### src/rtl/pattern_generator_pkg.sv
// pattern_generator_pkg: shared defaults and FSM state encoding for the pattern generator
package pattern_generator_pkg;
  localparam int PG_NUM_CH = 16;
  localparam int PG_WORD_W = 16;
  localparam int PG_DIV_W = 8;
  typedef enum logic [1:0] {IDLE, PRIME, RUN, STALL} state_t;
endpackage

### src/rtl/pattern_generator_p2s.sv
// parallel_to_serial: one channel's hold word, shift register and registered pin bit
module parallel_to_serial
  import pattern_generator_pkg::*;
#(
  parameter int WORD_W = PG_WORD_W
) (
  input  logic              clk,
  input  logic              rst,
  input  logic              en,
  input  logic              clear,
  input  logic              load,
  input  logic              transfer,
  input  logic              shift,
  input  logic              keep,
  input  logic [WORD_W-1:0] data,
  output logic              full,
  output logic              bit_out
);
  logic [WORD_W-1:0] hold, sh;
  always_ff @(posedge clk or negedge rst)
    if (!rst) begin
      hold <= '0;
      sh <= '0;
      full <= 1'b0;
      bit_out <= 1'b0;
    end else begin
      if (load) hold <= data;
      full <= clear ? 1'b0 : load ? 1'b1 : transfer && !keep ? 1'b0 : full;
      sh <= transfer ? hold >> 1 : shift ? sh >> 1 : sh;
      bit_out <= !en ? 1'b0 : transfer ? hold[0] : shift ? sh[0] : bit_out;
    end
endmodule

### src/rtl/pattern_generator.sv
// pattern_generator: streams round-robin channel words out as LSB-first pin patterns at the divided tick rate
// Optional `PATTERN_LOOP_EN adds loop_mode: each channel replays its first word forever.
module pattern_generator
  import pattern_generator_pkg::*;
#(
  parameter int NUM_CH = PG_NUM_CH,
  parameter int WORD_W = PG_WORD_W,
  parameter int DIV_W = PG_DIV_W
) (
  input  logic              clk,
  input  logic              rst,
  input  logic [WORD_W-1:0] in_data,
  input  logic              in_valid,
  output logic              in_ready,
  input  logic              gen_enable,
  input  logic [DIV_W-1:0]  clock_divisor,
  input  logic [NUM_CH-1:0] channel_enable,
`ifdef PATTERN_LOOP_EN
  input  logic              loop_mode,
`endif
  output logic [NUM_CH-1:0] probe_out,
  output logic [NUM_CH-1:0] probe_oe,
  output logic              active,
  output logic              underrun
);
  localparam int PTR_W = $clog2(NUM_CH);
  localparam int BIT_W = $clog2(WORD_W);
  state_t state, state_nxt;
  logic gen_q, gen_rise, tick, boundary, starve, cfg_loop, loop_in, accept;
  logic [DIV_W-1:0] cfg_div, cnt;
  logic [NUM_CH-1:0] cfg_en, full, en_nxt;
  logic [PTR_W-1:0] ptr, nxt_ptr, first_ptr, cand;
  logic [BIT_W-1:0] bitcnt;
`ifdef PATTERN_LOOP_EN
  assign loop_in = loop_mode;
`else
  assign loop_in = 1'b0;
`endif
  assign gen_rise = gen_enable & ~gen_q;
  assign tick = state == RUN && cnt == cfg_div;
  assign boundary = tick && bitcnt == '0;
  assign starve = boundary && (full & cfg_en) != cfg_en;
  assign in_ready = (state == PRIME || state == RUN) && !full[ptr];
  assign accept = in_valid && in_ready;
  assign active = state == RUN;
  assign en_nxt = gen_rise ? channel_enable : cfg_en;
  always_comb begin
    state_nxt = !gen_enable ? IDLE
              : state == IDLE ? (gen_rise && channel_enable != '0 ? PRIME : IDLE)
              : state == PRIME ? ((full & cfg_en) == cfg_en ? RUN : PRIME)
              : state == RUN && starve ? STALL : state;
    nxt_ptr = ptr;
    cand = ptr;
    for (int k = NUM_CH - 1; k >= 1; k--) begin
      cand = ptr + PTR_W'(k);
      if (cfg_en[cand]) nxt_ptr = cand;
    end
    first_ptr = PTR_W'(NUM_CH - 1);
    for (int k = NUM_CH - 1; k >= 0; k--)
      if (channel_enable[k]) first_ptr = PTR_W'(k);
  end
  always_ff @(posedge clk or negedge rst)
    if (!rst) begin
      state <= IDLE;
      gen_q <= 1'b0;
      cfg_div <= '0;
      cfg_en <= '0;
      cfg_loop <= 1'b0;
      ptr <= '0;
      cnt <= '0;
      bitcnt <= '0;
      underrun <= 1'b0;
      probe_oe <= '0;
    end else begin
      state <= state_nxt;
      gen_q <= gen_enable;
      if (gen_rise) begin
        cfg_div <= clock_divisor;
        cfg_en <= channel_enable;
        cfg_loop <= loop_in;
      end
      ptr <= gen_rise ? first_ptr : accept ? nxt_ptr : ptr;
      cnt <= state != RUN || tick ? '0 : cnt + 1'b1;
      bitcnt <= state != RUN ? '0 : !tick ? bitcnt : bitcnt == BIT_W'(WORD_W - 1) ? '0 : bitcnt + 1'b1;
      underrun <= gen_rise ? 1'b0 : underrun | starve;
      probe_oe <= state_nxt != IDLE ? en_nxt : '0;
    end
  // a word boundary that finds any hold empty stalls everything, so no channel transfers
  for (genvar i = 0; i < NUM_CH; i++) begin : g_ch
    parallel_to_serial #(.WORD_W(WORD_W)) u_p2s (
      .clk(clk),
      .rst(rst),
      .en(cfg_en[i]),
      .clear(state == IDLE),
      .load(accept && ptr == PTR_W'(i)),
      .transfer(boundary && !starve && cfg_en[i]),
      .shift(tick && bitcnt != '0 && cfg_en[i]),
      .keep(cfg_loop),
      .data(in_data),
      .full(full[i]),
      .bit_out(probe_out[i])
    );
  end
endmodule

### config.mk
export PLATFORM = asap7
export DESIGN_NAME = pattern_generator
export DESIGN_NICKNAME = d
export VERILOG_FILES = /design/src/rtl/pattern_generator_pkg.sv /design/src/rtl/pattern_generator_p2s.sv /design/src/rtl/pattern_generator.sv
export SDC_FILE = /design/constraint.sdc
export NUM_CORES = 1
export LEC_CHECK = 0
export ABC_CLOCK_PERIOD_IN_PS = 410
export BUFFER_PORTS_ARGS = -buffer_cell BUFx2_ASAP7_75t_R
export CAP_MARGIN = 20
export CORE_ASPECT_RATIO = 1.5
export CORE_MARGIN = 2
export CORE_UTILIZATION = 30
export CORNER = BC
export CTS_CLUSTER_DIAMETER = 5
export DETAILED_ROUTE_END_ITERATION = 6
export PLACE_DENSITY = 0.45
export SLEW_MARGIN = 10
export SYNTH_ARGS = -nofsm -noshare
export SYNTH_HDL_FRONTEND = slang
export SYNTH_HIERARCHICAL = 1
export SYNTH_MINIMUM_KEEP_SIZE = 0
export SYNTH_SLANG_ARGS = --single-unit
### constraint.sdc
# times in ps, capacitances in fF
create_clock -name clk -period 410 [get_ports clk]
set_clock_uncertainty 15 [all_clocks]
set_input_delay 123 -clock clk [delete_from_list [all_inputs] [get_ports clk]]
set_output_delay 123 -clock clk [all_outputs]
set_load 0.5 [all_outputs]
### asap7_excerpts/config.mk
# Excerpt of asap7/config.mk
# A value set with ?= is a default, which the design's own settings replace.
export DONT_USE_CELLS          = *x1p*_ASAP7* *xp*_ASAP7*
export DONT_USE_CELLS          += SDF* ICG*
export PLACE_DENSITY ?= 0.60
export MIN_ROUTING_LAYER       ?= M2
export MIN_CLK_ROUTING_LAYER   ?= M4
export MAX_ROUTING_LAYER       ?= M7
### asap7_excerpts/tech.lef
# Excerpt of asap7/lef/asap7_tech_1x_201209.lef
LAYER M2
  TYPE ROUTING ;
  DIRECTION HORIZONTAL ;
  WIDTH 0.018 ;
  PITCH 0.045 0.036 ;
END M2
LAYER M3
  TYPE ROUTING ;
  DIRECTION VERTICAL ;
  PITCH 0.036 ;
  WIDTH 0.018 ;
END M3
LAYER M4
  TYPE ROUTING ;
  DIRECTION HORIZONTAL ;
  PITCH 0.048 ;
  WIDTH 0.024 ;
END M4
LAYER M5
  TYPE ROUTING ;
  DIRECTION VERTICAL ;
  PITCH 0.048 ;
  WIDTH 0.024 ;
END M5
LAYER M6
  TYPE ROUTING ;
  DIRECTION HORIZONTAL ;
  PITCH 0.064 ;
  WIDTH 0.032 ;
END M6
LAYER M7
  TYPE ROUTING ;
  DIRECTION VERTICAL ;
  PITCH 0.064 ;
  WIDTH 0.032 ;
  TYPE ROUTING ;
  DIRECTION VERTICAL ;
END M7
# Excerpt of asap7/lef/asap7sc7p5t_28_R_1x_220121a.lef
SITE asap7sc7p5t
  CLASS CORE ;
  SIZE 0.054 BY 0.270 ;
END asap7sc7p5t
### asap7_excerpts/setRC.tcl
# Excerpt of asap7/setRC.tcl
# kohm/um and fF/um, for estimates until the routed wires are extracted.
set_layer_rc -layer M2 -resistance 4.62311E-02 -capacitance 1.84542E-01
set_layer_rc -layer M3 -resistance 3.63251E-02 -capacitance 1.53955E-01
set_layer_rc -layer M4 -resistance 2.03083E-02 -capacitance 1.89434E-01
set_layer_rc -layer M5 -resistance 1.93005E-02 -capacitance 1.71593E-01
set_layer_rc -layer M6 -resistance 1.18619E-02 -capacitance 1.76146E-01
set_layer_rc -layer M7 -resistance 1.25311E-02 -capacitance 1.47030E-01
set_wire_rc -signal -resistance 3.23151E-02 -capacitance 1.73323E-01
set_wire_rc -clock -resistance 5.13971E-02 -capacitance 1.44549E-01
### asap7_excerpts/cells.lib
/* Parts of the Liberty data used for synthesis and timing (excerpt, values as in the source). It
   holds, for a selection of cell families, the type with the most instances after synthesis (run
   1). It also covers part of the worst setup path after layout (run 1). Some of that path's arcs
   have their delay table, with only the index points near the path's slews and loads. Where several
   tables fit an arc's edges, the slowest sets its delay; tables that set no delay on this path are
   left out. Further tables are examples, with their first few index points only. Units and nominal
   conditions, the same in each file, are given once. Everything else is left out. */
/* asap7/lib/NLDM/asap7sc7p5t_AO_RVT_FF_nldm_211120.lib.gz */
library (asap7sc7p5t_AO_RVT_FF_nldm_211120) {
  delay_model : table_lookup;
  capacitive_load_unit (1,ff);
  leakage_power_unit : "1pW";
  time_unit : "1ps";
  voltage_unit : "1V";
  input_threshold_pct_fall : 50;
  input_threshold_pct_rise : 50;
  nom_temperature : 0;
  nom_voltage : 0.77;
  output_threshold_pct_fall : 50;
  output_threshold_pct_rise : 50;
  slew_lower_threshold_pct_fall : 10;
  slew_lower_threshold_pct_rise : 10;
  slew_upper_threshold_pct_fall : 90;
  slew_upper_threshold_pct_rise : 90;
  operating_conditions (PVT_0P77V_0C) {
    process : 1;
    temperature : 0;
    voltage : 0.77;
  }
  lu_table_template (delay_template_7x7_x1) {
    variable_1 : input_net_transition;
    variable_2 : total_output_net_capacitance;
  }
  cell (AO21x1_ASAP7_75t_R) {
    area : 0.08748;
    leakage_power () {
      value : 82.0151;
    }
    pin (Y) {
      direction : output;
      function : "(A1 * A2) + (B)";
      timing () {
        related_pin : "A2";
        timing_sense : positive_unate;
        timing_type : combinational;
        cell_fall (delay_template_7x7_x1) {
          index_1 ("5, 10, 20");
          index_2 ("0.72, 1.44");
          values ( \
            "13.5205, 15.6911", \
            "14.8948, 17.0571", \
            "17.4909, 19.6835" \
          );
        }
      }
    }
    pin (A1) {
      direction : input;
      capacitance : 0.620008;
    }
    pin (A2) {
      direction : input;
      capacitance : 0.634173;
    }
    pin (B) {
      direction : input;
      capacitance : 0.634463;
    }
  }
}
/* asap7/lib/NLDM/asap7sc7p5t_INVBUF_RVT_FF_nldm_220122.lib.gz */
library (asap7sc7p5t_INVBUF_RVT_FF_nldm_211120) {
  lu_table_template (delay_template_7x7_x1) {
    variable_1 : input_net_transition;
    variable_2 : total_output_net_capacitance;
  }
  cell (BUFx12f_ASAP7_75t_R) {
    area : 0.26244;
    pin (Y) {
      direction : output;
      function : "A";
      timing () {
        related_pin : "A";
        timing_sense : positive_unate;
        timing_type : combinational;
        cell_rise (delay_template_7x7_x1) {
          index_1 ("5, 10, 20");
          index_2 ("5.76, 11.52, 23.04");
          values ( \
            "11.7695, 13.6289, 16.8438", \
            "13.2901, 15.1454, 18.3575", \
            "15.7783, 17.655, 20.8807" \
          );
        }
      }
    }
    pin (A) {
      direction : input;
      capacitance : 2.60175;
    }
  }
  cell (INVx1_ASAP7_75t_R) {
    area : 0.04374;
    leakage_power () {
      value : 32.6162;
    }
    pin (Y) {
      direction : output;
      function : "!A";
    }
    pin (A) {
      direction : input;
      capacitance : 0.683716;
    }
  }
}
/* asap7/lib/NLDM/asap7sc7p5t_OA_RVT_FF_nldm_211120.lib.gz */
library (asap7sc7p5t_OA_RVT_FF_nldm_211120) {
  lu_table_template (delay_template_7x7_x1) {
    variable_1 : input_net_transition;
    variable_2 : total_output_net_capacitance;
  }
  cell (OA211x2_ASAP7_75t_R) {
    area : 0.11664;
    leakage_power () {
      value : 109.87;
    }
    pin (Y) {
      direction : output;
      function : "(A1 * B * C) + (A2 * B * C)";
      timing () {
        related_pin : "B";
        timing_sense : positive_unate;
        timing_type : combinational;
        when : "(A1 * A2 * C)";
        cell_fall (delay_template_7x7_x1) {
          index_1 ("5, 10");
          index_2 ("1.44, 2.88");
          values ( \
            "25.5709, 28.4498", \
            "27.1545, 30.0301" \
          );
        }
      }
    }
    pin (A1) {
      direction : input;
      capacitance : 0.541166;
    }
    pin (A2) {
      direction : input;
      capacitance : 0.570419;
    }
    pin (B) {
      direction : input;
      capacitance : 0.437017;
    }
    pin (C) {
      direction : input;
      capacitance : 0.447261;
    }
  }
}
/* asap7/lib/NLDM/asap7sc7p5t_SIMPLE_RVT_FF_nldm_211120.lib.gz */
library (asap7sc7p5t_SIMPLE_RVT_FF_nldm_250407) {
  lu_table_template (delay_template_7x7) {
    variable_1 : input_net_transition;
    variable_2 : total_output_net_capacitance;
  }
  cell (AND4x1_ASAP7_75t_R) {
    area : 0.10206;
    pin (Y) {
      direction : output;
      function : "(A * B * C * D)";
      timing () {
        related_pin : "A";
        timing_sense : positive_unate;
        timing_type : combinational;
        cell_fall (delay_template_7x7) {
          index_1 ("5, 10, 20");
          index_2 ("0.72, 1.44, 2.88, 5.76");
          values ( \
            "10.3775, 12.2922, 15.7825, 22.5043", \
            "12.0153, 13.9315, 17.4311, 24.1612", \
            "14.4995, 16.4886, 20.0408, 26.795" \
          );
        }
      }
    }
    pin (A) {
      direction : input;
      capacitance : 0.65759;
    }
    pin (B) {
      direction : input;
      capacitance : 0.613859;
    }
    pin (C) {
      direction : input;
      capacitance : 0.612111;
    }
    pin (D) {
      direction : input;
      capacitance : 0.630056;
    }
  }
  cell (NAND2x1_ASAP7_75t_R) {
    area : 0.08748;
    pin (Y) {
      direction : output;
      function : "(!A) + (!B)";
      timing () {
        related_pin : "B";
        timing_sense : negative_unate;
        timing_type : combinational;
        cell_fall (delay_template_7x7) {
          index_1 ("10, 20, 40");
          index_2 ("0.72, 1.44");
          values ( \
            "6.2146, 8.04685", \
            "7.52647, 9.95867", \
            "9.01385, 12.2779" \
          );
        }
      }
    }
    pin (A) {
      direction : input;
      capacitance : 1.07898;
    }
    pin (B) {
      direction : input;
      capacitance : 1.08055;
    }
  }
  cell (NOR2x1_ASAP7_75t_R) {
    area : 0.08748;
    cell_leakage_power : 45.8729;
    leakage_power () {
      value : 45.8729;
    }
    pin (Y) {
      direction : output;
      function : "(!A * !B)";
    }
    pin (A) {
      direction : input;
      capacitance : 1.08944;
    }
    pin (B) {
      direction : input;
      capacitance : 1.10419;
    }
  }
  cell (OR3x1_ASAP7_75t_R) {
    area : 0.08748;
    pin (Y) {
      direction : output;
      function : "(A) + (B) + (C)";
      timing () {
        related_pin : "C";
        timing_sense : positive_unate;
        timing_type : combinational;
        cell_fall (delay_template_7x7) {
          index_1 ("5, 10");
          index_2 ("0.72, 1.44");
          values ( \
            "19.7481, 22.3152", \
            "20.6325, 23.1986" \
          );
        }
      }
    }
    pin (A) {
      direction : input;
      capacitance : 0.653695;
    }
    pin (B) {
      direction : input;
      capacitance : 0.613187;
    }
    pin (C) {
      direction : input;
      capacitance : 0.646268;
    }
  }
}
/* asap7/lib/NLDM/asap7sc7p5t_SEQ_RVT_FF_nldm_220123.lib */
library (asap7sc7p5t_SEQ_RVT_FF_nldm_220123) {
  lu_table_template (delay_template_7x7) {
    variable_1 : input_net_transition;
    variable_2 : total_output_net_capacitance;
  }
  power_lut_template (passive_power_template_7x1) {
    variable_1 : input_transition_time;
  }
  cell (DFFASRHQNx1_ASAP7_75t_R) {
    area : 0.37908;
    leakage_power () {
      value : 190.671;
    }
    pin (QN) {
      direction : output;
      function : "IQN";
      timing () {
        related_pin : "CLK";
        timing_sense : non_unate;
        timing_type : rising_edge;
        cell_rise (delay_template_7x7) {
          index_1 ("5, 10, 20");
          index_2 ("0.72, 1.44, 2.88");
          values ( \
            "36.9439, 40.4758, 46.3054", \
            "38.459, 42.001, 47.8334", \
            "41.1668, 44.7092, 50.5411" \
          );
        }
      }
    }
    pin (CLK) {
      direction : input;
      capacitance : 0.503152;
      internal_power () {
        when : "(!D * !RESETN * !SETN * !QN)";
        rise_power (passive_power_template_7x1) {
          index_1 ("5, 10, 20");
          values ( \
            "0.3345, 0.32966, 0.324972" \
          );
        }
      }
    }
    pin (D) {
      direction : input;
      capacitance : 0.623429;
    }
    pin (RESETN) {
      direction : input;
      capacitance : 0.802909;
    }
    pin (SETN) {
      direction : input;
      capacitance : 1.16446;
    }
    ff (IQN,IQNN) {
      clear : "!SETN";
      clocked_on : "CLK";
      next_state : "!D";
      preset : "!RESETN";
    }
  }
}
== Word-level counts from Yosys, hierarchy flattened ==
Cells that the tools add are included.
Storage, ports and cells
  output and inout bits: 35
  bits of input ports: 44
  logic and storage cells: 456
  register bits: 604
Cells by class
  bitwise gates (word level): 4
  muxes and demuxes: 205
  equal/unequal tests: 39
  add/sub/neg operators: 17
  reductions and logical operators: 102
  order comparisons: 16
Operators with widths (number)
  two-way mux 16 bit: 34
  two-way mux 4 bit: 34
  two-way mux 1 bit: 115
  less-than comparator 4 x 5 -> 1 bit, second input constant: 16
  binary-select mux 1 bit (select 4 bit): 16
  logical AND 1 bit: 57
  inequality test 3 x 1 -> 1 bit, second input constant: 16
  nonzero test 3 bit: 16
  nonzero test 2 bit: 19
  == test 4 bit, second input constant: 9
  adder 4 bit, second input constant: 8
  inequality test 17 x 2 -> 1 bit, second input constant: 1
  adder 4 x 3 -> 4 bit, second input constant: 4
  AND 16 bit: 1
  == test 16 bit: 1
  == test 4 x 3 -> 1 bit, second input constant: 4
  inequality test 16 bit: 1
  nonzero test 16 bit: 1
  two-way mux 2 bit: 5
  adder 4 x 1 -> 4 bit, second input constant: 2
  adder 4 x 2 -> 4 bit, second input constant: 2
  adder 8 x 1 -> 8 bit, second input constant: 1
  == test 4 x 2 -> 1 bit, second input constant: 2
  == test 8 bit: 1
  14 further kinds: 17

== Longest topological paths before layout ==
Gate-level depths: netlist (run 1).
  depth in word-level cells: 20
  depth in mapped cells: 16
  depth with buffers taken out: 12

== Modules after synthesis ==
The synthesis (run 1) kept the hierarchy.
Modules (own cells, without submodules)
  parallel_to_serial: area an instance 22.730 sq um, times used 16, seq. area each 12.510 sq um, cells an instance 157
  pattern_generator: area an instance 82.639 sq um, times used 1, seq. area each 22.745 sq um, cells an instance 686

== Worst setup path before layout (run 1) ==
OpenSTA, ideal clock, no wires.
  path type: reg2reg
  from: reg ptr[1]
  to: reg ptr[0]
  path slack: 54.2 ps
  data required time: 389.3 ps
  library setup time: 5.7 ps
  period minus slack after synthesis: 355.8 ps
  cell stages (with the launch flop): 14
  arrival time: 335.2 ps
  path buffers: 2
  path through: DFFASRHQNx1 > BUFx3 > NAND2x1 > XNOR2x2 > OR3x1 > OA211x2 > AO21x1 > OR4x1 > OR4x1 > OA22x2 > BUFx6f > AND4x1 > OR3x1 > OR3x1
On the way
  longest elaborated chain between the ends: 19
  elaborated cells between the ends (all ways): 69
  classes of those cells: add/sub: 15; eq/ne: 1; mux: 48; reduce/logical: 5
Ends and longest elaborated chain
  start, declared: line pattern_generator.sv:32  | logic [PTR_W-1:0] ptr, nxt_ptr, first_ptr, cand;
  start signal, assigned: line pattern_generator.sv:82  | ptr <= gen_rise ? first_ptr : accept ? nxt_ptr : ptr;
  adder 4 bit: line pattern_generator.sv:55  | cand = ptr + PTR_W'(k);
  binary-select mux 1 bit (select 4 bit): line pattern_generator.sv:56  | if (cfg_en[cand]) nxt_ptr = cand;
  two-way mux 1 bit (not written as such): line pattern_generator.sv:56
  two-way mux 4 bit (14 in series): line pattern_generator.sv:56
  two-way mux 4 bit (2 in series): line pattern_generator.sv:82
Parallel ways exist; a longest one is shown, timed or not. The select of a mux whose other input is x is not followed.
A chain may end at the register's enable or synchronous reset.

== Final worst setup path (run 1) ==
  from: reg ptr[0]
  to: out in_ready
On the way
  longest elaborated chain between the ends: 4
Ends and longest elaborated chain
  binary-select mux 1 bit (select 4 bit): line pattern_generator.sv:43  | assign in_ready = (state == PRIME || state == RUN) && !full[ptr];
  two-way mux 1 bit (not written as such): line pattern_generator.sv:43
  logical NOT 1 bit: line pattern_generator.sv:43
  logical AND 1 bit: line pattern_generator.sv:43
  end, declared: line pattern_generator.sv:14  | output logic in_ready,
Every way passes these cells. The select of a mux whose other input is x is not followed.

== Use of the excerpt's cells after synthesis (run 1) ==
Instances and area
  DFFASRHQNx1: number 588, total area 222.899 sq um
  INVx1: number 564, total area 24.669 sq um
  AO21x1: number 418, total area 36.567 sq um
  NOR2x1: number 328, total area 28.693 sq um
  OA211x2: number 302, total area 35.225 sq um
  NAND2x1: number 295, total area 25.807 sq um
  OR3x1: number 68, total area 5.949 sq um
  BUFx12f: number 17, total area 4.461 sq um
  AND4x1: number 12, total area 1.225 sq um
  other types (35): number 606, total area 60.828 sq um
  total: number 3198, total area 446.323 sq um

== Worst setup path after layout (run 1), arc by arc ==
With extracted wires. A load is pins plus wire; the timer also models wire resistance, so a delay can differ from the table's value at that load.
Start of the path
  path type: reg2out
  launch clock arrival: 73.7 ps
Arcs
  DFFASRHQNx1: timing arc CLK -> QN, transitions rise -> rise, input wire delay 0.0 ps, input slew 9.0 ps, fanout 2, output load 2.60 fF, arc delay 46.2 ps, arrival at the output 119.9 ps
  BUFx3: timing arc A -> Y, transitions rise -> rise, input wire delay 0.4 ps, input slew 26.1 ps, fanout 2, output load 4.29 fF, arc delay 19.6 ps, arrival at the output 139.9 ps
  BUFx12f: timing arc A -> Y, transitions rise -> rise, input wire delay 1.0 ps, input slew 13.3 ps, fanout 16, output load 16.95 fF, arc delay 15.4 ps, arrival at the output 156.3 ps
  NAND2x1: timing arc B -> Y, transitions rise -> fall, input wire delay 4.6 ps, input slew 20.6 ps, fanout 1, output load 0.58 fF, arc delay 7.1 ps, arrival at the output 168.1 ps
  OA211x2: timing arc B -> Y, transitions fall -> fall, input wire delay 0.0 ps, input slew 8.7 ps, fanout 1, output load 0.80 fF, arc delay 25.5 ps, arrival at the output 193.5 ps
  OR3x1: timing arc C -> Y, transitions fall -> fall, input wire delay 0.1 ps, input slew 9.6 ps, fanout 1, output load 0.81 fF, arc delay 20.9 ps, arrival at the output 214.5 ps
  AO21x1: timing arc A2 -> Y, transitions fall -> fall, input wire delay 0.1 ps, input slew 9.7 ps, fanout 1, output load 0.85 fF, arc delay 15.1 ps, arrival at the output 229.7 ps
  AND4x1: timing arc A -> Y, transitions fall -> fall, input wire delay 0.1 ps, input slew 8.0 ps, fanout 2, output load 1.73 fF, arc delay 13.9 ps, arrival at the output 243.7 ps
  BUFx3: timing arc A -> Y, transitions fall -> fall, input wire delay 0.2 ps, input slew 11.4 ps, fanout 1, output load 2.43 fF, arc delay 15.0 ps, arrival at the output 258.9 ps
At the end point
  arrival time: 260.0 ps
  data required time: 272.0 ps
  path slack: 12.0 ps

==> results of run 1 <==
-- cell usage after synthesis, drive strengths merged, types with 3 or more instances --
| master | count | share of area, % |
|---|---|---|
| AO22 | 3 | 0.088 |
| OR2 | 30 | 0.59 |
| XOR2 | 14 | 0.50 |
| XNOR2 | 19 | 0.69 |
| AND3 | 30 | 0.59 |
| AOI22 | 3 | 0.098 |
| OA211 | 302 | 7.9 |
| OR3 | 68 | 1.3 |
| OA21 | 89 | 2.0 |
| NOR2 | 328 | 6.4 |
| AND4 | 12 | 0.27 |
| AND2 | 36 | 0.72 |
| TIEHI | 17 | 0.17 |
| OAI21 | 26 | 0.68 |
| NAND2 | 295 | 5.8 |
| NOR3 | 3 | 0.11 |
| OR4 | 18 | 0.41 |
| AO21 | 514 | 10 |
| DFFASRHQN | 588 | 50 |
| AOI21 | 11 | 0.29 |
| OA22 | 9 | 0.29 |
| INV | 581 | 5.9 |
| BUF | 183 | 4.1 |
| AOI211 | 4 | 0.16 |
-- kinds of logic (layout without fill, tap and decap cells) --
logic type / after synthesis / in the layout / synth area share (%)
other: 18 / 604 / 0.176
buffers and inverters: 764 / 948 / 10.0
xor gates and xnor gates: 33 / 33 / 1.19
AOI/OAI and AO/OA: 971 / 971 / 22.3
and+or+nand+nor: 824 / 824 / 16.3
DFF: 588 / 588 / 49.9
-- critical path, cell delays in order (launching register included) --
cell and delay, ps:
DFFASRHQNx1_ASAP7_75t_R 46, BUFx3_ASAP7_75t_R 20, BUFx12f_ASAP7_75t_R 15, NAND2x1_ASAP7_75t_R 7, OA211x2_ASAP7_75t_R 25, OR3x1_ASAP7_75t_R 21
AO21x1_ASAP7_75t_R 15, AND4x1_ASAP7_75t_R 14, BUFx3_ASAP7_75t_R 15
-- final cells by class --
type | instances | area (um^2) | share of cell area, %
flip-flops and latches | 588 | 223 | 41.4
multi-input cells | 1828 | 178 | 33.0
clock buffers | 122 | 45.9 | 8.53
tie cells | 604 | 26.4 | 4.91
inverters | 581 | 26.4 | 4.90
repair buffers | 189 | 17.5 | 3.24
well taps | 436 | 12.7 | 2.36
clock inverters | 56 | 8.69 | 1.61
-- where the power goes --
part           leakage [nW]  switching (mW)  internal (mW)  total (mW)
logic                   197            1.46           1.41        2.87
registers              66.3           0.323           2.30        2.62
clock network          51.9            1.32           3.45        4.77
total                   315            3.10           7.16        10.3
-- metrics by stage --
step | hold slack (ps) | total power [mW]
4_1_cts | 22.1 | 10.3
2_1_floorplan | 23.2 | 5.04
5_1_grt | 22.1 | 10.5
6_report | 21.2 | 10.3
3_3_place_gp | 23.9 | 5.46
3_5_place_dp | 23.9 | 5.46
-- final timing paths --
check                                                    from                                end  slack (ps)
setup / recovery                           ptr[0]$_DFFE_PN0P_                           in_ready          12
hold / removal             g_ch[4].u_p2s/hold[15]$_DFFE_PN0P_   g_ch[4].u_p2s/sh[14]$_DFFE_PN0P_          21
setup reg to reg                           ptr[0]$_DFFE_PN0P_                 ptr[2]$_DFFE_PN0P_          15
hold reg to reg            g_ch[4].u_p2s/hold[15]$_DFFE_PN0P_   g_ch[4].u_p2s/sh[14]$_DFFE_PN0P_          21
max in group asynchronous                                 rst    g_ch[3].u_p2s/sh[8]$_DFFE_PN0P_         218
min in group asynchronous                                 rst  g_ch[5].u_p2s/hold[6]$_DFFE_PN0P_          47
-- repair_timing --
action | 4_1_cts | 5_1_grt
hold endpoints to repair | 0 | 0
setup buffers | 5 | 1
endpoints found under the setup margin | 1 | 1
gates cloned | 1 | 0
gates resized for setup | 5 | 1
-- layer usage --
metal / share of wire (%) / routed length [um]
M2: 40 / 4450
M3: 51 / 5560
M4: 6.9 / 759
M5: 2.1 / 235
M6: 0 / 0
M7: 0 / 0
-- sequential cells by signal, summed over array words and instances, names as in the netlist --
name / count
probe_oe: 16
gen_q: 1
g_ch.u_p2s/bit_out: 16
state: 2
cfg_en: 16
g_ch.u_p2s/sh: 240
g_ch.u_p2s/hold: 256
ptr: 4
g_ch.u_p2s/full: 16
underrun: 1
cnt: 8
cfg_div: 8
bitcnt: 4
==> metrics.txt, run 1 <==
# TYPE chip_impl_metric gauge
chip_impl_info{name="outcome",value="completed"} 1
chip_impl_metric{name="antenna_viol_nets_final",unit=""} 0
chip_impl_metric{name="firstDrtPassIters",unit=""} 5
chip_impl_metric{name="insertion_delay",unit="ps"} 80
chip_impl_info{name="global_route.peak_usage_layer",value="M2"} 1
chip_impl_metric{name="totalNegativeSetupSlack",unit="ps"} 0
chip_impl_metric{name="cts_hold_fix_bufs",unit=""} 0
chip_impl_metric{name="p_per_area",unit="nW/um^2"} 19100
chip_impl_metric{name="grt_max_degree",unit=""} 76
chip_impl_metric{name="hpwl",unit="mm"} 7.20
chip_impl_metric{name="power.ir.vdd_worst",unit="mV"} 6.48
chip_impl_metric{name="design.final.nets",unit=""} 3932
chip_impl_metric{name="hold_path_depth",unit=""} 1
chip_impl_metric{name="count_of_antenna_diodes_in_the_layout",unit=""} 0
chip_impl_metric{name="grt_use_m4",unit="%"} 1.74
chip_impl_metric{name="synth_async_sr_flop_share",unit="%"} 100
chip_impl_metric{name="core-area",unit="um^2"} 1480
chip_impl_metric{name="drive_above_1_share",unit="%"} 24.8
chip_impl_metric{name="max_slew_margin_vs_limit",unit="%"} 44.0
chip_impl_metric{name="design.die.area",unit="um^2"} 1820
chip_impl_metric{name="die_x",unit="um"} 35.5
chip_impl_metric{name="yosys_register_bits",unit=""} 588
chip_impl_metric{name="worst-slew-pin-transition",unit="ps"} 179
chip_impl_metric{name="syn2layout_area_growth",unit="%"} 20.6
chip_impl_metric{name="report.final.setup_viol",unit=""} 0
chip_impl_metric{name="track_usage",unit="%"} 7.16
chip_impl_metric{name="synth.avg_cell_area",unit="um^2"} 0.140
chip_impl_info{name="layout_common_cells",value="DFFASRHQNx1_ASAP7_75t_R, TIEHIx1_ASAP7_75t_R, INVx1_ASAP7_75t_R"} 1
chip_impl_metric{name="final.fill_count",unit=""} 7198
chip_impl_metric{name="dr.first_iter.drc_count",unit=""} 793
chip_impl_metric{name="wirelength",unit="mm"} 11.0
chip_impl_metric{name="detailroute.via_count",unit=""} 29874
chip_impl_metric{name="timing.critical_path.required",unit="ps"} 272
chip_impl_metric{name="number_of_distinct_library_cells_after_synthesis",unit=""} 44
chip_impl_metric{name="instance_area_at_placement",unit="um^2"} 483
chip_impl_metric{name="final_slew_violations",unit=""} 0
chip_impl_metric{name="number_of_placed_instances_taps_included",unit=""} 4220
chip_impl_info{name="postSynth.topFlopCell",value="DFFASRHQNx1_ASAP7_75t_R"} 1
chip_impl_metric{name="leakagePower",unit="nW"} 315
chip_impl_metric{name="instances_no_fill",unit=""} 4404
chip_impl_metric{name="timing.final.crit_share",unit="%"} 97.1
chip_impl_metric{name="cts.reportedPaths.clkPinSlew",unit="ps"} 9
chip_impl_metric{name="timing.max_cap.violations",unit=""} 0
chip_impl_metric{name="finalWorstPathRequiredPeriod",unit="ps"} 398
chip_impl_info{name="unrepaired_setup_endpoints_after_global_routing",value="no"} 1
chip_impl_metric{name="cts_max_level",unit=""} 3
chip_impl_metric{name="max-clock-path-buffers",unit=""} 3
chip_impl_info{name="timing.hold.worst.class",value="flip-flop to flip-flop"} 1
chip_impl_metric{name="post_drt_wl_per_cell",unit="um"} 2.50
chip_impl_metric{name="final_design_area_no_fill",unit="um^2"} 538
chip_impl_metric{name="gp_congestion",unit=""} 0.593
chip_impl_info{name="cts_tree",value="built"} 1
chip_impl_metric{name="first_global_vias",unit=""} 26989
chip_impl_info{name="path_class",value="flip-flop to output pin"} 1
chip_impl_metric{name="critPathMaxFanout",unit=""} 16
chip_impl_metric{name="timing.final.hold_violations",unit=""} 0
chip_impl_metric{name="detail_route.vias_per_cell",unit=""} 6.78
chip_impl_metric{name="initial_utilization",unit="%"} 30.2
chip_impl_metric{name="clkSinkCount",unit=""} 588
chip_impl_metric{name="fin_util",unit="%"} 36.5
chip_impl_metric{name="pin_count",unit=""} 79
chip_impl_info{name="setup.worst_path.end_class",value="output pin"} 1
chip_impl_metric{name="place_worst_setup_slack",unit="ps"} 27.7
chip_impl_metric{name="grt_use_m3",unit="%"} 15.0
chip_impl_metric{name="buffer_ports.inserted",unit=""} 78
chip_impl_metric{name="final.setup.worst_slack",unit="ps"} 12.1
chip_impl_metric{name="reg2reg_depth",unit=""} 14
chip_impl_metric{name="tritoncts_buffers",unit=""} 96
chip_impl_info{name="root_buffer",value="BUFx16f_ASAP7_75t_R"} 1
chip_impl_metric{name="grt_first_pass_wirelength",unit="mm"} 16.2
chip_impl_metric{name="yosysSeqAreaShare",unit="%"} 49.9
chip_impl_metric{name="die_y",unit="um"} 51.2
chip_impl_metric{name="num_rows",unit=""} 174
chip_impl_metric{name="crit_arrival",unit="ps"} 260
chip_impl_metric{name="use_m2",unit="%"} 16.4
chip_impl_info{name="startpoint_type",value="flip-flop"} 1
chip_impl_metric{name="yosys_warnings",unit=""} 48
chip_impl_metric{name="synth.cell_area",unit="um^2"} 446
chip_impl_metric{name="postSynthCellCount",unit=""} 3198
chip_impl_metric{name="fmax",unit="GHz"} 2.51
chip_impl_metric{name="number_of_design_rule_violations_left_after_detail_routing",unit=""} 0
chip_impl_metric{name="gr_overflow_total",unit=""} 0
Power figures use the tool's default switching activity.
==> run 2: changes to the inputs <==
--- a/config.mk
+++ b/config.mk
@@ -5,6 +5,7 @@
 export SDC_FILE = /design/constraint.sdc
 export NUM_CORES = 1
 export LEC_CHECK = 0
+export ABC_AREA = 1
 export ABC_CLOCK_PERIOD_IN_PS = 410
 export BUFFER_PORTS_ARGS = -buffer_cell BUFx2_ASAP7_75t_R
 export CAP_MARGIN = 20
==> run 2 against run 1 <==
  * Global-route usage shrank 0.15 points
  * Area after synthesis increased by 5.6%
  * First-iteration DRC count fell by 33%
  * Fmax is 2.6% lower
  * Count of clock-buffer cells in the layout down 3
  * Sequential cell count stayed put
  * Non-clock buffer count is 7 lower
  * Final cell count up 2.7%
  * Via count shrank 0.39%
  * Critical endpoint unchanged
==> metrics.txt, run 2 <==
# TYPE chip_impl_metric gauge
chip_impl_metric{name="instance_area_at_placement",unit="um^2"} 505
chip_impl_metric{name="dr.first_iter.drc_count",unit=""} 530
chip_impl_metric{name="yosys_register_bits",unit=""} 588
chip_impl_metric{name="max_slew_margin_vs_limit",unit="%"} 32.4
chip_impl_metric{name="first_global_vias",unit=""} 27519
chip_impl_metric{name="worst-slew-pin-transition",unit="ps"} 216
chip_impl_metric{name="design.final.nets",unit=""} 4037
chip_impl_metric{name="gp_congestion",unit=""} 0.568
chip_impl_metric{name="critPathMaxFanout",unit=""} 7
chip_impl_metric{name="syn2layout_area_growth",unit="%"} 18.9
chip_impl_metric{name="report.final.setup_viol",unit=""} 0
chip_impl_metric{name="synth.cell_area",unit="um^2"} 471
chip_impl_info{name="timing.hold.worst.class",value="flip-flop to flip-flop"} 1
chip_impl_info{name="registers_with_the_highest_flip_flop_counts",value="g_ch.u_p2s/hold: 256 flops, g_ch.u_p2s/sh: 240 flops"} 1
chip_impl_metric{name="total_chip_power",unit="mW"} 10.4
chip_impl_metric{name="fmax",unit="GHz"} 2.45
chip_impl_metric{name="cts.reportedPaths.clkPinSlew",unit="ps"} 9
chip_impl_metric{name="p_sw_share",unit="%"} 32.0
chip_impl_metric{name="fin_util",unit="%"} 35.9
chip_impl_metric{name="track_usage",unit="%"} 7.01
chip_impl_metric{name="num_rows",unit=""} 179
chip_impl_info{name="cts_tree",value="built"} 1
chip_impl_metric{name="postSynthCellCount",unit=""} 3311
chip_impl_info{name="synth.most_common_cell",value="DFFASRHQNx1_ASAP7_75t_R"} 1
chip_impl_metric{name="antenna_viol_nets_final",unit=""} 0
chip_impl_metric{name="pin_count",unit=""} 79
chip_impl_metric{name="gr_overflow_total",unit=""} 0
chip_impl_metric{name="tritoncts_buffers",unit=""} 95
chip_impl_info{name="postSynth.topFlopCell",value="DFFASRHQNx1_ASAP7_75t_R"} 1
chip_impl_metric{name="count_of_antenna_diodes_in_the_layout",unit=""} 0
chip_impl_metric{name="final.setup.worst_slack",unit="ps"} 1.48
chip_impl_metric{name="insertion_delay",unit="ps"} 78
chip_impl_metric{name="clock_power_share",unit="%"} 46.2
chip_impl_metric{name="totalNegativeSetupSlack",unit="ps"} 0
chip_impl_info{name="setup.worst_path.end_class",value="output pin"} 1
chip_impl_metric{name="max-clock-path-buffers",unit=""} 3
chip_impl_info{name="layout_common_cells",value="DFFASRHQNx1_ASAP7_75t_R, TIEHIx1_ASAP7_75t_R, INVx1_ASAP7_75t_R"} 1
chip_impl_metric{name="yosys_warnings",unit=""} 48
chip_impl_metric{name="firstDrtPassIters",unit=""} 4
chip_impl_metric{name="synth.avg_cell_area",unit="um^2"} 0.142
chip_impl_metric{name="final_design_area_no_fill",unit="um^2"} 560
chip_impl_metric{name="instances_no_fill",unit=""} 4521
chip_impl_metric{name="number_of_design_rule_violations_left_after_detail_routing",unit=""} 0
chip_impl_metric{name="synth_async_sr_flop_share",unit="%"} 100
chip_impl_metric{name="yosysSeqAreaShare",unit="%"} 47.3
chip_impl_metric{name="holdWs",unit="ps"} 22.7
chip_impl_metric{name="die_y",unit="um"} 52.5
chip_impl_metric{name="finalWorstPathRequiredPeriod",unit="ps"} 409
chip_impl_metric{name="initial_utilization",unit="%"} 30.2
chip_impl_metric{name="die_x",unit="um"} 36.4
chip_impl_info{name="startpoint_type",value="flip-flop"} 1
chip_impl_metric{name="grt_max_degree",unit=""} 62
chip_impl_info{name="synthTopCellsByCount",value="DFFASRHQNx1_ASAP7_75t_R, INVx1_ASAP7_75t_R, NOR2x1_ASAP7_75t_R"} 1
chip_impl_info{name="post-synth-top-area-cell",value="DFFASRHQNx1_ASAP7_75t_R"} 1
chip_impl_metric{name="clkSinkCount",unit=""} 588
chip_impl_metric{name="cts_max_level",unit=""} 3
chip_impl_metric{name="p_per_area",unit="nW/um^2"} 18500
chip_impl_metric{name="power.ir.vdd_worst",unit="mV"} 6.64
chip_impl_metric{name="timing.max_cap.violations",unit=""} 0
chip_impl_metric{name="number_of_distinct_library_cells_after_synthesis",unit=""} 40
chip_impl_metric{name="timing.final.crit_share",unit="%"} 99.6
chip_impl_info{name="root_buffer",value="BUFx16f_ASAP7_75t_R"} 1
chip_impl_metric{name="hpwl",unit="mm"} 7.34
chip_impl_info{name="path_class",value="flip-flop to output pin"} 1
chip_impl_metric{name="share_seq_of_total_power",unit="%"} 25.7
chip_impl_metric{name="power_switching",unit="mW"} 3.31
chip_impl_metric{name="timing.final.hold_violations",unit=""} 0
chip_impl_metric{name="grt_first_pass_wirelength",unit="mm"} 16.7
chip_impl_metric{name="largest_register_ffs",unit=""} 256
chip_impl_info{name="outcome",value="completed"} 1
chip_impl_metric{name="place_worst_setup_slack",unit="ps"} 42.3
chip_impl_metric{name="post-synth-top-area-fraction",unit="%"} 47.3
chip_impl_metric{name="drive_above_1_share",unit="%"} 18.9
chip_impl_metric{name="detail_route.vias_per_cell",unit=""} 6.58
chip_impl_metric{name="number_of_placed_instances_taps_included",unit=""} 4335
chip_impl_metric{name="wirelength",unit="mm"} 11.2
chip_impl_metric{name="power.combinational.fraction",unit="%"} 28.1
chip_impl_info{name="synth_top_cells_by_area",value="DFFASRHQNx1_ASAP7_75t_R, OAI21x1_ASAP7_75t_R, AOI21x1_ASAP7_75t_R"} 1
chip_impl_info{name="regMostFlops",value="g_ch.u_p2s/hold"} 1
chip_impl_metric{name="buffer_ports.inserted",unit=""} 78
chip_impl_metric{name="leakagePower",unit="nW"} 310
chip_impl_metric{name="cts_hold_fix_bufs",unit=""} 0
chip_impl_info{name="unrepaired_setup_endpoints_after_global_routing",value="yes"} 1
chip_impl_metric{name="final_slew_violations",unit=""} 0
chip_impl_metric{name="core-area",unit="um^2"} 1560
chip_impl_metric{name="power.internal",unit="mW"} 7.05
chip_impl_metric{name="timing.critical_path.required",unit="ps"} 272
chip_impl_metric{name="detailroute.via_count",unit=""} 29756
chip_impl_metric{name="post_drt_wl_per_cell",unit="um"} 2.47
chip_impl_metric{name="design.die.area",unit="um^2"} 1910
chip_impl_metric{name="crit_arrival",unit="ps"} 271
==> run 2: changes by cell type in the layout (fill, tap and decap cells not counted), sizes merged, moves of 67 or more <==
cell | before | now
OA211 | 302 | 3
AOI21 | 11 | 302
AND2 | 36 | 301
AO21 | 514 | 316
INV | 623 | 475
OR3 | 68 | 1
OAI21 | 26 | 303
NOR2 | 328 | 397
==> run 2: kinds of logic (layout without fill, tap and decap cells) <==
| family | Yosys count | in the layout | share of synthesized area [%] |
|---|---|---|---|
| DFF | 588 | 588 | 47.3 |
| other | 18 | 604 | 0.167 |
| buffers and inverters | 612 | 788 | 8.41 |
| xor gates and xnor gates | 13 | 13 | 0.443 |
| and+or+nand+nor | 1096 | 1096 | 21.1 |
| AOI/OAI and AO/OA | 984 | 984 | 22.5 |
==> run 2: routing by layer <==
metal	track usage, %	up-vias	wire [um]
M7	0	-	0
M1	-	11268	-
M4	1.58	154	649
M3	14.8	923	5750
M2	16.1	17406	4510
M5	1.51	3	227
M6	0	2	3
==> run 2: area by class of cell <==
class	count	area [um^2]
Clock buffer	119	45.7
Clock inverter	58	8.33
Fill cell	7476	1000
Inverter	429	19.0
Multi-Input combinational cell	2093	208
Sequential cell	588	223
Tap cell	448	13.1
Tie cell	604	26.4
Timing Repair Buffer	182	16.8
==> run 2: power by group through the flow <==
stage	sequential [mW]	clock (mW)	combinational, mW
2_1_floorplan	2.66	0	2.55
3_3_place_gp	2.71	0	2.87
3_5_place_dp	2.70	0	2.87
4_1_cts	2.66	4.84	2.92
5_1_grt	2.69	4.93	3.05
6_report	2.66	4.78	2.92
==> run 2: worst paths after layout <==
check	slack [ps]	endpoint	from	cells past startpoint
min reg2reg	23	g_ch[5].u_p2s/sh[14]$_DFFE_PN0P_	g_ch[5].u_p2s/sh[14]$_DFFE_PN0P_	1
min	23	g_ch[5].u_p2s/sh[14]$_DFFE_PN0P_	g_ch[5].u_p2s/sh[14]$_DFFE_PN0P_	1
max reg2reg	17	ptr[0]$_DFFE_PN0P_	ptr[1]$_DFFE_PN0P_	16
max in group asynchronous	199	g_ch[6].u_p2s/hold[11]$_DFFE_PN0P_	rst	2
max	1	in_ready	ptr[1]$_DFFE_PN0P_	8
min in group asynchronous	41	g_ch[3].u_p2s/sh[4]$_DFFE_PN0P_	rst	1
==> run 2: what timing repair did <==
action                     CTS  global route
setup endpoints to repair    1             1
pin swaps                    1             0
gates resized for setup      9             2
setup buffers                9             0
==> run 2: worst max-delay path: stages (launching register included) <==
cell and delay, ps:
DFFASRHQNx1_ASAP7_75t_R 53, BUFx6f_ASAP7_75t_R 22, AND2x4_ASAP7_75t_R 18, AO22x2_ASAP7_75t_R 20
OR2x2_ASAP7_75t_R 16, AO21x1_ASAP7_75t_R 15, OR4x1_ASAP7_75t_R 25, INVx2_ASAP7_75t_R 10
BUFx6f_ASAP7_75t_R 13
==> run 3: changes to the inputs <==
--- a/config.mk
+++ b/config.mk
@@ -15,7 +15,9 @@
 export CORNER = BC
 export CTS_CLUSTER_DIAMETER = 5
 export DETAILED_ROUTE_END_ITERATION = 6
+export GPL_TIMING_DRIVEN = 0
 export PLACE_DENSITY = 0.45
+export SKIP_CTS_REPAIR_TIMING = 1
 export SLEW_MARGIN = 10
 export SYNTH_ARGS = -nofsm -noshare
 export SYNTH_HDL_FRONTEND = slang
==> run 3 against run 2 <==
  * Core utilization grew 0.72 points
  * Largest power group unchanged
  * Count of clock-buffer cells in the layout decreased by 2
  * Hold slack got worse by 6.6 ps
  * Global-route usage grew 0.55 points
  * The run now ends with setup timing unresolved
  * Non-clock buffer count is 102 higher
  * Routed wire length rose by 7.9%
  * Critical endpoint unchanged
  * Sequential cell count unchanged
==> metrics.txt, run 3 (synthesis gave the netlist of run 2 again) <==
# TYPE chip_impl_metric gauge
chip_impl_metric{name="first_global_vias",unit=""} 28381
chip_impl_info{name="root_buffer",value="BUFx16f_ASAP7_75t_R"} 1
chip_impl_metric{name="detailroute.via_count",unit=""} 30116
chip_impl_metric{name="cts.reportedPaths.clkPinSlew",unit="ps"} 10
chip_impl_metric{name="design.die.area",unit="um^2"} 1910
chip_impl_metric{name="final.fill_count",unit=""} 7742
chip_impl_metric{name="worst-slew-pin-transition",unit="ps"} 252
chip_impl_metric{name="num_rows",unit=""} 179
chip_impl_metric{name="die_x",unit="um"} 36.4
chip_impl_metric{name="m4_wirelength",unit="um"} 660
chip_impl_info{name="outcome",value="finished, violations left"} 1
chip_impl_metric{name="power.combinational.fraction",unit="%"} 29.3
chip_impl_metric{name="total_chip_power",unit="mW"} 10.2
chip_impl_metric{name="gr_overflow_total",unit=""} 0
chip_impl_metric{name="fin_util",unit="%"} 36.6
chip_impl_info{name="unrepaired_setup_endpoints_after_global_routing",value="yes"} 1
chip_impl_info{name="cts_tree",value="built"} 1
chip_impl_metric{name="timing.max_cap.violations",unit=""} 0
chip_impl_metric{name="clock_power_share",unit="%"} 44.7
chip_impl_metric{name="hpwl",unit="mm"} 8.13
chip_impl_metric{name="core-area",unit="um^2"} 1560
chip_impl_metric{name="track_usage",unit="%"} 7.56
chip_impl_metric{name="design.final.nets",unit=""} 4133
chip_impl_metric{name="detail_route.vias_per_cell",unit=""} 6.53
chip_impl_info{name="violations_in_the_final_reports",value="setup timing"} 1
chip_impl_metric{name="p_sw_share",unit="%"} 32.1
chip_impl_info{name="layout_common_cells",value="DFFASRHQNx1_ASAP7_75t_R, TIEHIx1_ASAP7_75t_R, INVx1_ASAP7_75t_R"} 1
chip_impl_metric{name="largest_register_ffs",unit=""} 256
chip_impl_metric{name="buffer_ports.inserted",unit=""} 78
chip_impl_metric{name="power.ir.vdd_worst",unit="mV"} 5.94
chip_impl_metric{name="leakagePower",unit="nW"} 328
chip_impl_metric{name="initial_utilization",unit="%"} 30.2
chip_impl_metric{name="max-clock-path-buffers",unit=""} 3
chip_impl_metric{name="gp_congestion",unit=""} 0.566
chip_impl_metric{name="insertion_delay",unit="ps"} 78
chip_impl_metric{name="crit_arrival",unit="ps"} 290
chip_impl_metric{name="share_seq_of_total_power",unit="%"} 26.0
chip_impl_metric{name="timing.final.hold_violations",unit=""} 0
chip_impl_metric{name="power_switching",unit="mW"} 3.28
chip_impl_info{name="path_class",value="flip-flop to output pin"} 1
chip_impl_metric{name="number_of_design_rule_violations_left_after_detail_routing",unit=""} 0
chip_impl_metric{name="timing.critical_path.required",unit="ps"} 272
chip_impl_metric{name="power.internal",unit="mW"} 6.96
chip_impl_metric{name="finalWorstPathRequiredPeriod",unit="ps"} 428
chip_impl_info{name="startpoint_type",value="flip-flop"} 1
chip_impl_metric{name="grt_max_degree",unit=""} 103
chip_impl_metric{name="antenna_viol_nets_final",unit=""} 0
chip_impl_metric{name="post_drt_wl_per_cell",unit="um"} 2.61
chip_impl_metric{name="totalNegativeSetupSlack",unit="ps"} -17.5
chip_impl_info{name="highest-signal-layer",value="M5"} 1
chip_impl_metric{name="max_slew_margin_vs_limit",unit="%"} 21.3
chip_impl_metric{name="cts_max_level",unit=""} 3
chip_impl_metric{name="clkSinkCount",unit=""} 588
chip_impl_metric{name="grt_first_pass_wirelength",unit="mm"} 17.7
chip_impl_metric{name="number_of_placed_instances_taps_included",unit=""} 4429
chip_impl_metric{name="die_y",unit="um"} 52.5
chip_impl_metric{name="drt-m2-wl",unit="mm"} 4.61
chip_impl_info{name="registers_with_the_highest_flip_flop_counts",value="g_ch.u_p2s/hold: 256 flops, g_ch.u_p2s/sh: 240 flops"} 1
chip_impl_metric{name="report.final.setup_viol",unit=""} 1
chip_impl_metric{name="fmax",unit="GHz"} 2.34
chip_impl_metric{name="tritoncts_buffers",unit=""} 89
chip_impl_metric{name="final_slew_violations",unit=""} 0
chip_impl_metric{name="wirelength",unit="mm"} 12.0
chip_impl_metric{name="drive_above_1_share",unit="%"} 20.7
chip_impl_info{name="regMostFlops",value="g_ch.u_p2s/hold"} 1
chip_impl_metric{name="pin_count",unit=""} 79
chip_impl_metric{name="final.setup.worst_slack",unit="ps"} -17.5
chip_impl_info{name="timing.hold.worst.class",value="flip-flop to flip-flop"} 1
chip_impl_metric{name="timing.final.crit_share",unit="%"} 104
chip_impl_info{name="setup.worst_path.end_class",value="output pin"} 1
chip_impl_metric{name="instances_no_fill",unit=""} 4612
chip_impl_metric{name="dr.first_iter.drc_count",unit=""} 528
chip_impl_metric{name="firstDrtPassIters",unit=""} 5
chip_impl_metric{name="critPathMaxFanout",unit=""} 7
chip_impl_metric{name="syn2layout_area_growth",unit="%"} 21.3
chip_impl_metric{name="count_of_antenna_diodes_in_the_layout",unit=""} 0
chip_impl_metric{name="detailroute.wirelength.m3",unit="mm"} 6.55
chip_impl_metric{name="p_per_area",unit="nW/um^2"} 17900
==> run 3: cell types whose count changed in the layout (fill, tap and decap cells not counted), moves of 2 or more <==
cell	previous run	this run
BUFx2_ASAP7_75t_R	79	127
BUFx3_ASAP7_75t_R	73	99
BUFx12f_ASAP7_75t_R	0	18
BUFx16f_ASAP7_75t_R	9	14
BUFx6f_ASAP7_75t_R	32	36
INVx4_ASAP7_75t_R	14	10
INVx5_ASAP7_75t_R	21	17
BUFx4f_ASAP7_75t_R	0	2
BUFx8_ASAP7_75t_R	6	4
==> run 3: worst paths after layout <==
path	from	slack [ps]	cells after the start	end
max	ptr[0]$_DFFE_PN0P_	-18	9	in_ready
min	g_ch[9].u_p2s/hold[15]$_DFFE_PN0P_	16	1	g_ch[9].u_p2s/sh[14]$_DFFE_PN0P_
max reg2reg	ptr[0]$_DFFE_PN0P_	8	16	g_ch[6].u_p2s/hold[12]$_DFFE_PN0P_
min reg2reg	g_ch[9].u_p2s/hold[15]$_DFFE_PN0P_	16	1	g_ch[9].u_p2s/sh[14]$_DFFE_PN0P_
max in group asynchronous	rst	109	3	g_ch[14].u_p2s/hold[9]$_DFFE_PN0P_
min in group asynchronous	rst	37	1	g_ch[3].u_p2s/sh[11]$_DFFE_PN0P_
==> run 3: final cells by class <==
cell class | instances | area [um^2] | area share (%)
repair buffers | 102 | 9.83 | 1.72
inverters | 429 | 19.0 | 3.32
multi-input cells | 2093 | 208 | 36.4
clock inverters | 49 | 7.39 | 1.29
tie cells | 604 | 26.4 | 4.62
flip-flops and latches | 588 | 223 | 39.0
plain buffers | 182 | 20.7 | 3.62
well taps | 448 | 13.1 | 2.29
clock buffers | 117 | 44.1 | 7.72
==> run 3: through the flow <==
| stage | hold slack [ps] | area [um^2] | setup WS [ps] |
|---|---|---|---|
| 3_3_place_gp | 22.5 | 515 | -626 |
| 4_1_cts | 17.7 | 569 | -76.8 |
| 5_1_grt | 18.4 | 571 | -28.7 |
| 2_1_floorplan | 21.4 | 497 | 55.7 |
| 6_report | 16.1 | 571 | -17.5 |
| 3_5_place_dp | 22.8 | 518 | -11.3 |
==> run 3: power groups by stage <==
stage	Sequential [mW]	Combinational [mW]	Clock, mW
2_1_floorplan	2.66	2.55	0
3_3_place_gp	2.76	2.93	0
3_5_place_dp	2.69	2.95	0
4_1_cts	2.66	2.96	4.63
5_1_grt	2.69	3.14	4.72
6_report	2.66	3.00	4.58
==> run 3: worst max-delay path, stage by stage (launching register included) <==
cell                     delay [ps]
DFFASRHQNx1_ASAP7_75t_R          51
BUFx12_ASAP7_75t_R               25
BUFx12f_ASAP7_75t_R              14
NOR2x2_ASAP7_75t_R               13
AO22x2_ASAP7_75t_R               24
OR2x2_ASAP7_75t_R                18
AO21x1_ASAP7_75t_R               16
OR4x1_ASAP7_75t_R                23
INVx1_ASAP7_75t_R                 9
BUFx3_ASAP7_75t_R                14
==> run 3: routing by layer <==
metal	track usage [%]	vias to the layer above
M1	-	11455
M2	16.2	17682
M3	17.1	812
M4	1.81	167
M5	1.38	0
M6	0	0
M7	0	-
